[src/rtl/template_match_argmax.sv]
// ============================================================================
//  Module   : template_match_argmax
//  Purpose  : Streaming dot-product template matcher. Reports the index and
//             score of the best-scoring template through a valid/ready result.
//  Revision : 1.0 - initial release
// ============================================================================
`default_nettype none

module template_match_argmax #(
    parameter int DATA_W      = 8,
    parameter int N_PIXELS    = 64,
    parameter int N_TEMPLATES = 10,
    localparam int IDX_W      = $clog2(N_TEMPLATES),
    localparam int ACC_W      = 2*DATA_W + $clog2(N_PIXELS)
) (
    input  logic              clock,
    input  logic              reset,
    input  logic              start,
    input  logic              in_valid,
    output logic              in_ready,
    input  logic [DATA_W-1:0] current,
    input  logic [DATA_W-1:0] reference,
    output logic              busy,
    output logic              out_valid,
    input  logic              out_ready,
    output logic [IDX_W-1:0]  best_index,
    output logic [ACC_W-1:0]  best_score
);

    localparam int PIX_W  = $clog2(N_PIXELS);
    localparam int PROD_W = 2*DATA_W;
    localparam logic [PIX_W-1:0] c_PIX_LAST = PIX_W'(N_PIXELS - 1);
    localparam logic [IDX_W-1:0] c_TPL_LAST = IDX_W'(N_TEMPLATES - 1);

    typedef enum logic [1:0] {
        S_IDLE  = 2'd0,
        S_RUN   = 2'd1,
        S_FLUSH = 2'd2,
        S_DONE  = 2'd3
    } state_t;

    state_t r_state, w_next;

    logic [PIX_W-1:0]  r_pix_cnt;
    logic [IDX_W-1:0]  r_tpl_cnt;
    logic              r_s1_valid;
    logic              r_s1_last;
    logic [IDX_W-1:0]  r_s1_tpl;
    logic [PROD_W-1:0] r_s1_prod;
    logic [ACC_W-1:0]  r_acc;
    logic [ACC_W-1:0]  r_max;
    logic [IDX_W-1:0]  r_idx;
    logic              r_max_valid;

    logic              w_accept;
    logic              w_last_pix;
    logic              w_last_beat;
    logic [PROD_W-1:0] w_prod;
    logic [ACC_W-1:0]  w_score;

    assign in_ready    = (r_state == S_RUN);
    assign busy        = (r_state != S_IDLE);
    assign out_valid   = (r_state == S_DONE);
    assign best_index  = r_idx;
    assign best_score  = r_max;

    assign w_accept    = in_valid && in_ready;
    assign w_last_pix  = (r_pix_cnt == c_PIX_LAST);
    assign w_last_beat = w_last_pix && (r_tpl_cnt == c_TPL_LAST);
    assign w_prod      = PROD_W'(current) * PROD_W'(reference);
    assign w_score     = r_acc + ACC_W'(r_s1_prod);

    always_ff @(posedge clock) begin
        if (reset) begin
            r_state <= S_IDLE;
        end else begin
            r_state <= w_next;
        end
    end

    // FLUSH leaves only once S1 is empty, i.e. the last compare has landed
    always_comb begin
        w_next = r_state;
        case (r_state)
            S_IDLE:  if (start) w_next = S_RUN;
            S_RUN:   if (w_accept && w_last_beat) w_next = S_FLUSH;
            S_FLUSH: if (!r_s1_valid) w_next = S_DONE;
            S_DONE:  if (out_ready) w_next = S_IDLE;
            default: w_next = S_IDLE;
        endcase
    end

    always_ff @(posedge clock) begin
        if (reset) begin
            r_pix_cnt   <= '0;
            r_tpl_cnt   <= '0;
            r_s1_valid  <= 1'b0;
            r_s1_last   <= 1'b0;
            r_s1_tpl    <= '0;
            r_s1_prod   <= '0;
            r_acc       <= '0;
            r_max       <= '0;
            r_idx       <= '0;
            r_max_valid <= 1'b0;
        end else begin
            if (r_state == S_IDLE && start) begin
                r_pix_cnt   <= '0;
                r_tpl_cnt   <= '0;
                r_acc       <= '0;
                r_max_valid <= 1'b0;
            end

            if (w_accept) begin
                if (w_last_pix) begin
                    r_pix_cnt <= '0;
                    r_tpl_cnt <= r_tpl_cnt + 1'b1;
                end else begin
                    r_pix_cnt <= r_pix_cnt + 1'b1;
                end
            end

            r_s1_valid <= w_accept;
            if (w_accept) begin
                r_s1_prod <= w_prod;
                r_s1_last <= w_last_pix;
                r_s1_tpl  <= r_tpl_cnt;
            end

            // Strict '>' keeps the lower index on ties
            if (r_s1_valid) begin
                if (r_s1_last) begin
                    r_acc       <= '0;
                    r_max_valid <= 1'b1;
                    if (!r_max_valid || (w_score > r_max)) begin
                        r_max <= w_score;
                        r_idx <= r_s1_tpl;
                    end
                end else begin
                    r_acc <= w_score;
                end
            end
        end
    end

endmodule

`default_nettype wire

[config.mk]
export PLATFORM = ihp-sg13g2
export DESIGN_NAME = template_match_argmax
export DESIGN_NICKNAME = d
export VERILOG_FILES = /design/src/rtl/template_match_argmax.sv
export SDC_FILE = /design/constraint.sdc
export NUM_CORES = 1
export LEC_CHECK = 0
export BUFFER_PORTS_ARGS = -buffer_cell sg13g2_buf_2
export CORE_MARGIN = 24
export CORE_UTILIZATION = 35
export CTS_CLUSTER_SIZE = 4
export DETAILED_ROUTE_END_ITERATION = 8
export GPL_TIMING_DRIVEN = 0
export PLACE_DENSITY_LB_ADDON = 0.08
export RECOVER_POWER = 25
export SYNTH_ARGS = -nofsm -noshare
export SYNTH_HDL_FRONTEND = slang
export SYNTH_SLANG_ARGS = --single-unit
export TNS_END_PERCENT = 30
[constraint.sdc]
create_clock -name clock -period 3.6 [get_ports clock]
set_input_delay 1.08 -clock clock [delete_from_list [all_inputs] [get_ports clock]]
set_output_delay 1.08 -clock clock [all_outputs]
set_load 0.02 [all_outputs]
# After elaboration in Yosys (flattened, before gate mapping)

Cells that the tools add are included.

Order comparisons: 1
Multipliers: 1
Divide/modulo/power cells: 0
Multiplexer cells: 17
Bitwise gates (word level): 0
$add $sub $neg: 3
Reductions and logical operators: 12
Shift operators: 0
Equal/unequal tests: 9

Operators by type and width:

| cell                  | number |
|---|---|
| $mux W22              | 3 |
| $add A22 B16 Y22      | 1 |
| $gt A22 B22 Y1        | 1 |
| $mux W6               | 3 |
| $mul A8 B8 Y16        | 1 |
| $mux W4               | 3 |
| $mux W2               | 4 |
| $pmux W2 S4           | 1 |
| $add A6 B1 Y6 const B | 1 |
| $eq A6 B6 Y1 const B  | 1 |
| $reduce_bool A2 Y1    | 3 |
| $add A4 B1 Y4 const B | 1 |
| $eq A2 B2 Y1 const B  | 2 |
| $eq A4 B4 Y1 const B  | 1 |
| $logic_and A1 B1 Y1   | 4 |
| $ne A2 B1 Y1 const B  | 2 |
| $ne A2 B2 Y1 const B  | 2 |
| $reduce_and A4 Y1     | 1 |
| $mux W1               | 3 |
| $reduce_and A3 Y1     | 1 |
| $eq A2 B1 Y1 const B  | 1 |
| $logic_not A2 Y1      | 1 |
| $logic_not A1 Y1      | 1 |
| $logic_or A1 B1 Y1    | 1 |

Memory bits (read-only): 0
RAM bits: 0
Bits of input ports: 21
Bits in latches: 0
Bits in registers: 83
Logic and storage cells: 54
Memories: 0
Output and inout bits: 29

# Depth between registers and ports, before layout

Gate-level depths: netlist of the first run.

Word-level depth: 5
Gate-level depth with buffers: 22
Depth with buffers taken out: 16

# Worst setup path before layout of the first run

Ideal clock, no wire load.

Path kind: input -> register
Start point: input port current[4]
End point: register r_s1_prod[14]
Slack: 214 ps
Library setup time: 126 ps
Data arrival time: 3260 ps
Path buffers: 3
Cell stages on the path: 19
Required time: 3474 ps
Path through: buf_4 nand2_1 xnor2_1 xnor2_1 mux2_1 buf_2 or4_1 and4_1 buf_1 a21o_1 and3_1 o21ai_1 a21oi_1 o21ai_1 a21oi_1 nor3_1 or3_1 nand3_1 a21oi_1

Longest elaborated chain between the ends: 1

Ends and longest elaborated chain:

| item                   | line | RTL |
|---|---|---|
| start: declaration     | 21   | `input logic [DATA_W-1:0] current,` |
| $mul A8 B8 Y16         | 70   | `assign w_prod = PROD_W'(current) * PROD_W'(reference);` |
| end signal: assignment | 124  | `r_s1_prod <= w_prod;` |
| end: declaration       | 49   | `logic [PROD_W-1:0] r_s1_prod;` |

Every way passes these cells.
A chain may end at the register's enable or synchronous reset.

# Worst setup path in the final report of the first run

Start point: input port current[1]
End point: register r_s1_prod[13]

The elaborated chain is that of the path after synthesis.

==> flow_summary.toml, run 1 <==
[synth]
synth_largest_area_cell = "dfrbpq_1"
yosysTopAreaCellShare = 0.261
yosys_warnings = 1
synth.cell_area_mm2 = 0.0156
synth.area.top_cells = "dfrbpq_1 26%, xnor2_1 9.7%, nand2_1 7.0%, nor2_1 6.1%, a21oi_1 5.8%"
synthTopCellsByCount = "150 x nand2_1, 130 x nor2_1, 104 x xnor2_1"
yosysMostFrequentCell = "nand2_1"
synth-main-ff-cell = "dfrbpq_1"
ys_seq_area_frac = 0.261
ys_ff_latch = 83
netlist_instances = 1244
yosys.cell_types.count = 38
synth_area_per_cell_um2 = 12.5

[drt]
firstDrtPassIters = 4
drt-metal2-wl_um = 20900
via_count = 8657
avgRoutedWirePerCell_um = 24.7
ant_nets = 0
vias_per_cell = 5.82
drtIter0Drc = 333
wirelength_um = 36700
metal4WireLength_um = 710
wl_metal3_um = 15100
drt_drc_violations_left = 0

[global_routing]
overflow = 0
antenna_found_initial = 0
grt_pass1_wl_um = 56700
grt_max_degree = 17
grt_use_total = 0.0730
first_global_vias = 8642

[setup_path]
critPathTopFamily = "compound AO/OA/AOI/OAI gates"
path_class = "primary input to flip-flop"
crit_arrival_ns = 3.58
end_kind = "flip-flop"
cp_max_fo = 8
r2r_slack_ns = 0.24
cpPeakStageDelay_ns = 0.21
slowest_stage = "o21ai_1"
crit_required_ns = 3.77
crit_chain = "buf_2 > buf_2 > buf_2 > nand2_2 > o21ai_1 > o21ai_1 > a21oi_1 > xor2_1 > xnor2_1 > buf_1 > a21o_1 > and3_1 > o21ai_1 > a21oi_2 > o21ai_1 > buf_2 > nand3_1 > a21oi_1 > xnor2_1 > nand2_1 > a21oi_1"
start_kind = "primary input"
crit_buf_inv = 5

[clock_tree]
cts.sinks = 83
cts-root-buf = "buf_8"
cts_tree = "built"
hold_buffers = 0
tritoncts.num_buffers = 17
clk_latency_ns = 0.30
cts.path.max_buffers = 2
htree_levels = 4
clk_pin_slew_worst_paths_ns = 0.03

[status]
status = "finished with violations"
failed_checks = "fanout limit"

[sta]
fin_ws_ns = 0.193
rsz0062_at_grt = "yes"
fanout_violations = 1
fmax_mhz = 294
finalSetupViolCount = 0
setup_tns_ns = 0
clock_skew_ns = 0.00788
max_slew_margin = 0.838
slew_violations = 0
period_minus_slack_ns = 3.41
tightest_slew_ns = 0.407
hold_viol = 0
min_period_over_period = 0.946

[power]
switchingPower_mw = 0.861
p_int_mw = 2.33
power.density_mw_per_mm2 = 176
comb_power_share = 0.283
ir_worst_vdd_uv = 4060
p_clk_frac = 0.315
power.share.switching = 0.269
p_leak_nw = 1660
p_seq_frac = 0.402

[finish]
fillers = 2916
fin_area_mm2 = 0.0182
final_nets = 1498
drive_above_1_share = 0.104
utilization = 0.415
num_antenna_cells = 0
area.growth.synth_to_final_pct = 16.7

[floorplanning]
core_region_area_mm2 = 0.0438
initial_core_util = 0.356
fp.dieW_um = 259
die_y_um = 259
rows = 55
die_area_mm2 = 0.0671
tap_cells = 0
ioPinCount = 50

[place]
place_congestion = 0.474
portBuffers = 33
pre_cts_ws_ns = -0.592
place_area_mm2 = 0.0168
place_hpwl_um = 29700

[run]
drv_cap = 0

[min_path]
hp-class = "flip-flop to flip-flop"
-- worst register-to-register path: stages, from the launching register on --
cell	delay (ns)
dfrbpq_1	0.18
buf_4	0.09
buf_2	0.13
nor2_2	0.09
nor3_2	0.15
o21ai_1	0.13
a21o_1	0.14
buf_2	0.10
and2_1	0.08
buf_2	0.10
a21oi_2	0.10
xnor2_1	0.18
xnor2_1	0.13
and4_1	0.19
nand4_1	0.12
buf_4	0.11
a221oi_1	0.11
and4_1	0.20
a221oi_1	0.07
a21o_2	0.16
buf_8	0.09
buf_16	0.07
buf_2	0.15
buf_16	0.12
buf_4	0.11
nor2_2	0.07
nor3_2	0.04
-- metal layers --
layer   GRT usage  part of all wire  vias to the layer above
Metal5          0                 0                        -
Metal4   0.000457             0.019                        0
Metal3      0.110              0.41                      116
Metal2      0.190              0.57                     3872
Metal1          -                 -                     4669
-- layout make-up --
| cell class | count | area (um^2) | share of cell area |
|---|---|---|---|
| multi-input combinational | 1018 | 10300 | 0.568 |
| sequential | 83 | 4070 | 0.223 |
| tie | 83 | 602 | 0.0331 |
| timing repair buffer | 134 | 1120 | 0.0618 |
| inverter | 36 | 196 | 0.0108 |
| clock buffer | 17 | 749 | 0.0412 |
| buffer | 104 | 1060 | 0.0583 |
| clock inverter | 13 | 70.8 | 0.00389 |
-- power by group through the flow --
stage	logic, mW	registers (mW)	clock network (mW)
floorplan	0.647	1.29	0
global placement	0.824	1.30	0
detailed placement	0.845	1.30	0
CTS	0.863	1.29	1.03
global route	1.02	1.29	1.06
finish	0.903	1.29	1.01
-- what timing repair did --
| item | CTS | global route |
|---|---|---|
| setup buffers | 11 | 41 |
| pin swaps | 14 | 44 |
| setup endpoints to repair | 17 | 27 |
| resized for setup | 8 | 37 |
-- cell families after synthesis --
logic type / count (synthesis) / synth area share
AOI/OAI and AO/OA: 281 / 0.182
xor gates and xnor gates: 141 / 0.131
buffers and inverters: 142 / 0.0812
DFF: 83 / 0.261
muxes: 12 / 0.0141
other: 1 / 0.000465
and+or+nand+nor: 584 / 0.330
-- metrics by stage --
stage | instances | power (mW) | hold slack, ns
after floorplan | 1326 | 1.94 | 0.273
after global placement | 1359 | 2.12 | 0.288
after detailed placement | 1408 | 2.14 | 0.292
after CTS | 1449 | 3.18 | 0.295
after global routing | 1488 | 3.37 | 0.309
final | 1488 | 3.20 | 0.296
-- layout by cell type, fill, tap and decap left out, drive strengths merged, types with 45 or more instances in the layout --
cell / n
buf: 255
nand2: 153
nor2: 145
xnor2: 104
a21oi: 102
o21ai: 93
dfrbpq: 83
tiehi: 83
inv: 49
and2: 45
nor3: 45
-- path summary, 6_finish.rpt --
check,startpoint,to,cells past startpoint
hold reg to reg,r_s1_tpl[2]$_SDFFE_PP0P_,best_index[2]$_SDFFE_PP0P_,2
setup reg to reg,r_acc[2]$_SDFFE_PP0P_,best_score[7]$_SDFFE_PP0P_,26
setup / recovery,current[1],r_s1_prod[13]$_SDFFE_PP0P_,21
hold / removal,r_s1_tpl[2]$_SDFFE_PP0P_,best_index[2]$_SDFFE_PP0P_,2
-- registers in the layout, summed over array words and instances (netlist names) --
signal,flops
r_s1_last,1
best_index,4
r_s1_valid,1
r_tpl_cnt,4
r_max_valid,1
r_s1_tpl,4
best_score,22
r_state,2
r_s1_prod,16
r_pix_cnt,6
r_acc,22
Power figures use the tool's default switching activity.
==> run 2: changes to the inputs <==
ABC_CLOCK_PERIOD_IN_PS = 3600   (was not set)
CAP_MARGIN = 40   (was not set)
CORE_UTILIZATION = 40   (was 35)
==> run 2 against run 1 <==
  * The flow still finishes with violations (fanout limit)
  * Clock power is essentially flat
  * Wire length is 6.7% lower
  * Design area shrank 1.1%
  * Cell count shrank 0.94%
  * Die area fell by 10%
  * Combinational power is 6.4% lower
  * Power down 2.3%
==> flow_summary.toml, run 2 (synthesized netlist as in run 1, its figures left out) <==
[drt]
drtIter0Drc = 411
via_count = 8634
avgRoutedWirePerCell_um = 23.3
vias_per_cell = 5.86
ant_nets = 0
firstDrtPassIters = 4
wirelength_um = 34300
drt_drc_violations_left = 0

[sta]
fanout_violations = 1
rsz0062_at_grt = "yes"
tightest_slew_ns = 0.368
slew_violations = 0
min_period_over_period = 0.942
fmax_mhz = 295
clock_skew_ns = 0.0195
period_minus_slack_ns = 3.39
finalSetupViolCount = 0
fin_hold_ws_ns = 0.276
hold_viol = 0
max_slew_margin = 0.853

[floorplanning]
ioPinCount = 50
initial_core_util = 0.410
die_area_mm2 = 0.0602
fp.dieW_um = 245
die_y_um = 245
rows = 51
core_region_area_mm2 = 0.0380
tap_cells = 0

[finish]
area.growth.synth_to_final_pct = 15.5
final_nets = 1484
final_cell_mix = "154 x buf_1, 144 x nand2_1, 129 x nor2_1, 104 x xnor2_1, 95 x a21oi_1"
num_antenna_cells = 0
fillers = 2399
layout_commonest_cell = "buf_1"
fin_area_mm2 = 0.0180
drive_above_1_share = 0.0950

[power]
power.density_mw_per_mm2 = 173
switchingPower_mw = 0.807
comb_power_share = 0.271
p_seq_frac = 0.412
p_int_mw = 2.32
p_clk_frac = 0.318
p_leak_nw = 1320
power_mw = 3.12
ir_worst_vdd_uv = 4900
power.share.switching = 0.258

[run]
drv_cap = 0

[clock_tree]
clk_latency_ns = 0.31
cts_tree = "built"
tritoncts.num_buffers = 17
clk_pin_slew_worst_paths_ns = 0.03
hold_buffers = 0
cts-root-buf = "buf_8"
cts.path.max_buffers = 2
cts.sinks = 83
htree_levels = 4

[global_routing]
first_global_vias = 8370
grt_max_degree = 17
overflow = 0
grt_use_total = 0.0740
grt_pass1_wl_um = 53000
antenna_found_initial = 0

[setup_path]
rr_worst_depth = 23
slowest_stage = "o21ai_1"
crit_chain = "buf_4 > buf_2 > nor2_2 > a21oi_1 > a21o_1 > a21o_2 > a21o_1 > o21ai_1 > nand3_1 > nand3_1 > and4_1 > nand4_1 > a221oi_1 > and4_1 > a221oi_1 > a21o_2 > buf_8 > buf_16 > buf_2 > buf_16 > buf_2 > nor2_2 > nor3_2"
path_class = "flip-flop to flip-flop"
end_kind = "flip-flop"
critPathLaunch = "r_s1_prod[2]$_SDFFE_PP0P_"
r2r_end = "best_score[6]$_SDFFE_PP0P_"
r2r_slack_ns = 0.21
start_kind = "flip-flop"
crit_required_ns = 3.77
cp_max_fo = 8
crit_arrival_ns = 3.57
path_common_cell = "buf_2"
r2r_start = "r_s1_prod[2]$_SDFFE_PP0P_"
cpPeakStageDelay_ns = 0.24
cp-endpoint = "best_score[6]$_SDFFE_PP0P_"

[place]
place_area_mm2 = 0.0168
place_hpwl_um = 27600
place_congestion = 0.492
portBuffers = 33

[min_path]
hp-class = "flip-flop to flip-flop"

[status]
status = "finished with violations"
failed_checks = "fanout limit"
run 2: through the flow:
step	TNS, ns	setup WS [ns]	util	cells
4_1_cts	-0.00424	-0.00424	0.466	1446
3_5_place_dp	-2.89	-0.533	0.443	1408
5_1_grt	-0.0221	-0.0221	0.474	1474
2_1_floorplan	0	0.214	-	1326
6_report	0	0.208	0.474	1474
3_3_place_gp	-0.456	-0.262	0.434	1359
run 2: power groups by stage:
| stage | sequential (mW) | combinational [mW] | clock [mW] |
|---|---|---|---|
| 6_report | 1.29 | 0.845 | 0.993 |
| 5_1_grt | 1.29 | 0.946 | 1.05 |
| 4_1_cts | 1.29 | 0.819 | 1.01 |
| 3_5_place_dp | 1.30 | 0.804 | 0 |
| 3_3_place_gp | 1.30 | 0.782 | 0 |
| 2_1_floorplan | 1.29 | 0.647 | 0 |
run 2: worst min path at each step:
stage,from,slack (ns),end,cells past startpoint
after floorplan,r_s1_tpl[0]$_SDFFE_PP0P_,0.27,best_index[0]$_SDFFE_PP0P_,2
after global placement,r_s1_tpl[0]$_SDFFE_PP0P_,0.28,best_index[0]$_SDFFE_PP0P_,2
after detailed placement,r_s1_tpl[1]$_SDFFE_PP0P_,0.29,best_index[1]$_SDFFE_PP0P_,2
after CTS,r_s1_tpl[1]$_SDFFE_PP0P_,0.29,best_index[1]$_SDFFE_PP0P_,2
after global routing,r_s1_tpl[1]$_SDFFE_PP0P_,0.25,best_index[1]$_SDFFE_PP0P_,2
final,r_s1_tpl[1]$_SDFFE_PP0P_,0.28,best_index[1]$_SDFFE_PP0P_,2
run 2: critical path: cells and delay by family, from the launching register on:
kind	cells	cell delay [ns]
AO/OA/AOI/OAI	8	1.16
AND/OR/NAND/NOR	8	1.13
buffers and inverters	7	0.79
flip-flops	1	0.17
run 2: repair_timing:
| action | in CTS | in global routing |
|---|---|---|
| resized for setup | 2 | 29 |
| pin swaps | 7 | 28 |
| endpoints found under the setup margin | 10 | 22 |
| setup buffers | 8 | 28 |
run 2: area by class of cell:
cell class | count | area [um^2] | area share
Multi-Input combinational cell | 1018 | 10300 | 0.573
Inverter | 36 | 196 | 0.0109
Sequential cell | 83 | 4070 | 0.226
Timing Repair Buffer | 118 | 940 | 0.0522
Clock inverter | 13 | 70.8 | 0.00393
Buffer | 106 | 1070 | 0.0594
Clock buffer | 17 | 749 | 0.0416
Tie cell | 83 | 602 | 0.0334
run 2: per-layer routing:
layer   share of wire  routed length, um  track usage  up-vias
Metal4          0.043               1480      0.00355        0
Metal1              -                  -            -     4618
Metal3           0.44              14900        0.118      158
Metal2           0.52              17900        0.181     3858
Metal5              0                  0            0        -
==> run 3: changes to the inputs <==
REMOVE_ABC_BUFFERS = 1   (was not set)
==> run 3 against run 2 <==
  * The run still ends with fanout limit unresolved
  * Combinational power fell by 6.4%
  * Power fell by 1.1%
  * Setup slack gained 0.013 ns
  * Utilization decreased by 2.0 points
  * First-iteration DRC count fell by 5.8%
  * Critical path depth is 3 lower
  * Largest cell class unchanged
==> flow_summary.toml, run 3 (synthesized netlist as in run 1, its figures left out) <==
[place]
place_hpwl_um = 24100
place_inst = 1350
portBuffers = 49
place_congestion = 0.492
pre_cts_ws_ns = -0.605

[global_routing]
grt_max_degree = 17
grt_pass1_wl_um = 49300
grt_use_total = 0.0664
first_global_vias = 8252
antenna_found_initial = 0
overflow = 0

[sta]
fin_ws_ns = 0.220
slew_violations = 0
period_minus_slack_ns = 3.38
tightest_slew_ns = 0.333
hold_viol = 0
fmax_mhz = 296
fanout_violations = 1
finalSetupViolCount = 0
min_period_over_period = 0.939
max_slew_margin = 0.867
clock_skew_ns = 0.00804

[finish]
stdcell_count = 1410
final_cell_mix = "145 x nand2_1, 130 x nor2_1, 110 x buf_1, 104 x xnor2_1, 97 x a21oi_1"
drive_above_1_share = 0.0844
final_nets = 1420
area.growth.synth_to_final_pct = 10.6
layout_commonest_cell = "nand2_1"
num_antenna_cells = 0
utilization = 0.453

[status]
failed_checks = "fanout limit"
status = "finished with violations"

[floorplanning]
die_y_um = 245
fp.dieW_um = 245
core_region_area_mm2 = 0.0380
ioPinCount = 50
die_area_mm2 = 0.0602
tap_cells = 0
rows = 51
initial_core_util = 0.410

[power]
power.density_mw_per_mm2 = 179
power_mw = 3.09
ir_worst_vdd_uv = 6790
p_leak_nw = 1350

[drt]
ant_nets = 0
wirelength_um = 30300
via_count = 8367
drtIter0Drc = 387
firstDrtPassIters = 5
drt_drc_violations_left = 0
avgRoutedWirePerCell_um = 21.5
vias_per_cell = 5.93

[clock_tree]
cts_tree = "built"
tritoncts.num_buffers = 17
clk_pin_slew_worst_paths_ns = 0.03
cts.sinks = 83
htree_levels = 4
clk_latency_ns = 0.30
cts.path.max_buffers = 2
hold_buffers = 0
cts-root-buf = "buf_8"

[run]
drv_cap = 0

[setup_path]
start_kind = "primary input"
cp_max_fo = 8
path_class = "primary input to flip-flop"
critPathLaunch = "reference[2]"
r2r_start = "r_acc[2]$_SDFFE_PP0P_"
crit_required_ns = 3.77
crit_arrival_ns = 3.55
end_kind = "flip-flop"

[min_path]
hp-class = "flip-flop to flip-flop"
hold_start = "r_s1_tpl[0]$_SDFFE_PP0P_"
==> run 3: changes by cell type in the layout (fill, tap and decap cells not counted), sizes merged <==
cell	change
buf	-64
==> run 3: layout make-up <==
cell class / count / area [um^2]
flip-flops and latches: 83 / 4070
fillers: 2441 / 20800
clock inverters: 13 / 70.8
inverters: 36 / 196
tie cells: 83 / 602
clock buffers: 17 / 749
multi-input cells: 1018 / 10300
repair buffers: 160 / 1250
==> run 3: path summary, 6_finish.rpt <==
kind,slack (ns),end,cells past startpoint
setup / recovery,0.22,r_s1_prod[14]$_SDFFE_PP0P_,20
hold reg to reg,0.29,best_index[0]$_SDFFE_PP0P_,2
hold / removal,0.29,best_index[0]$_SDFFE_PP0P_,2
setup reg to reg,0.29,best_index[2]$_SDFFE_PP0P_,21
==> run 3: critical path, stage by stage <==
cell	delay [ns]
buf_2	0.12
buf_2	0.13
buf_2	0.13
and2_2	0.15
xnor2_1	0.15
mux2_1	0.21
a221oi_1	0.16
a22oi_1	0.10
a21o_2	0.17
a21oi_1	0.08
a21oi_1	0.05
o21ai_1	0.19
a21oi_2	0.12
o21ai_1	0.11
buf_2	0.11
a21oi_1	0.10
nor3_2	0.12
or3_1	0.11
nand3_1	0.08
a21oi_1	0.08
==> run 3: power by group <==
group,switching (mW),internal [mW]
registers,0.0211,1.28
clock network,0.323,0.676
logic,0.446,0.344
total,0.790,2.30
==> run 3: per-stage QoR <==
stage | setup TNS [ns] | hold WS [ns] | area (um^2)
2_1_floorplan | 0 | 0.266 | 15100
3_3_place_gp | -0.926 | 0.286 | 15600
3_5_place_dp | -2.76 | 0.288 | 16200
4_1_cts | 0 | 0.295 | 17000
5_1_grt | -0.0744 | 0.314 | 17200
6_report | 0 | 0.295 | 17200
==> run 3: layer usage <==
layer	wire length [um]	GRT usage	vias to the layer above	share of wire
Metal1	-	-	4488	-
Metal2	16100	0.162	3762	0.53
Metal3	13600	0.108	117	0.45
Metal4	642	0.000780	0	0.021
Metal5	0	0	-	0
==> run 3: what timing repair did <==
action | in CTS | in global routing
pin swaps | 7 | 23
setup buffers | 6 | 26
setup endpoints to repair | 9 | 17
resized for setup | 3 | 25
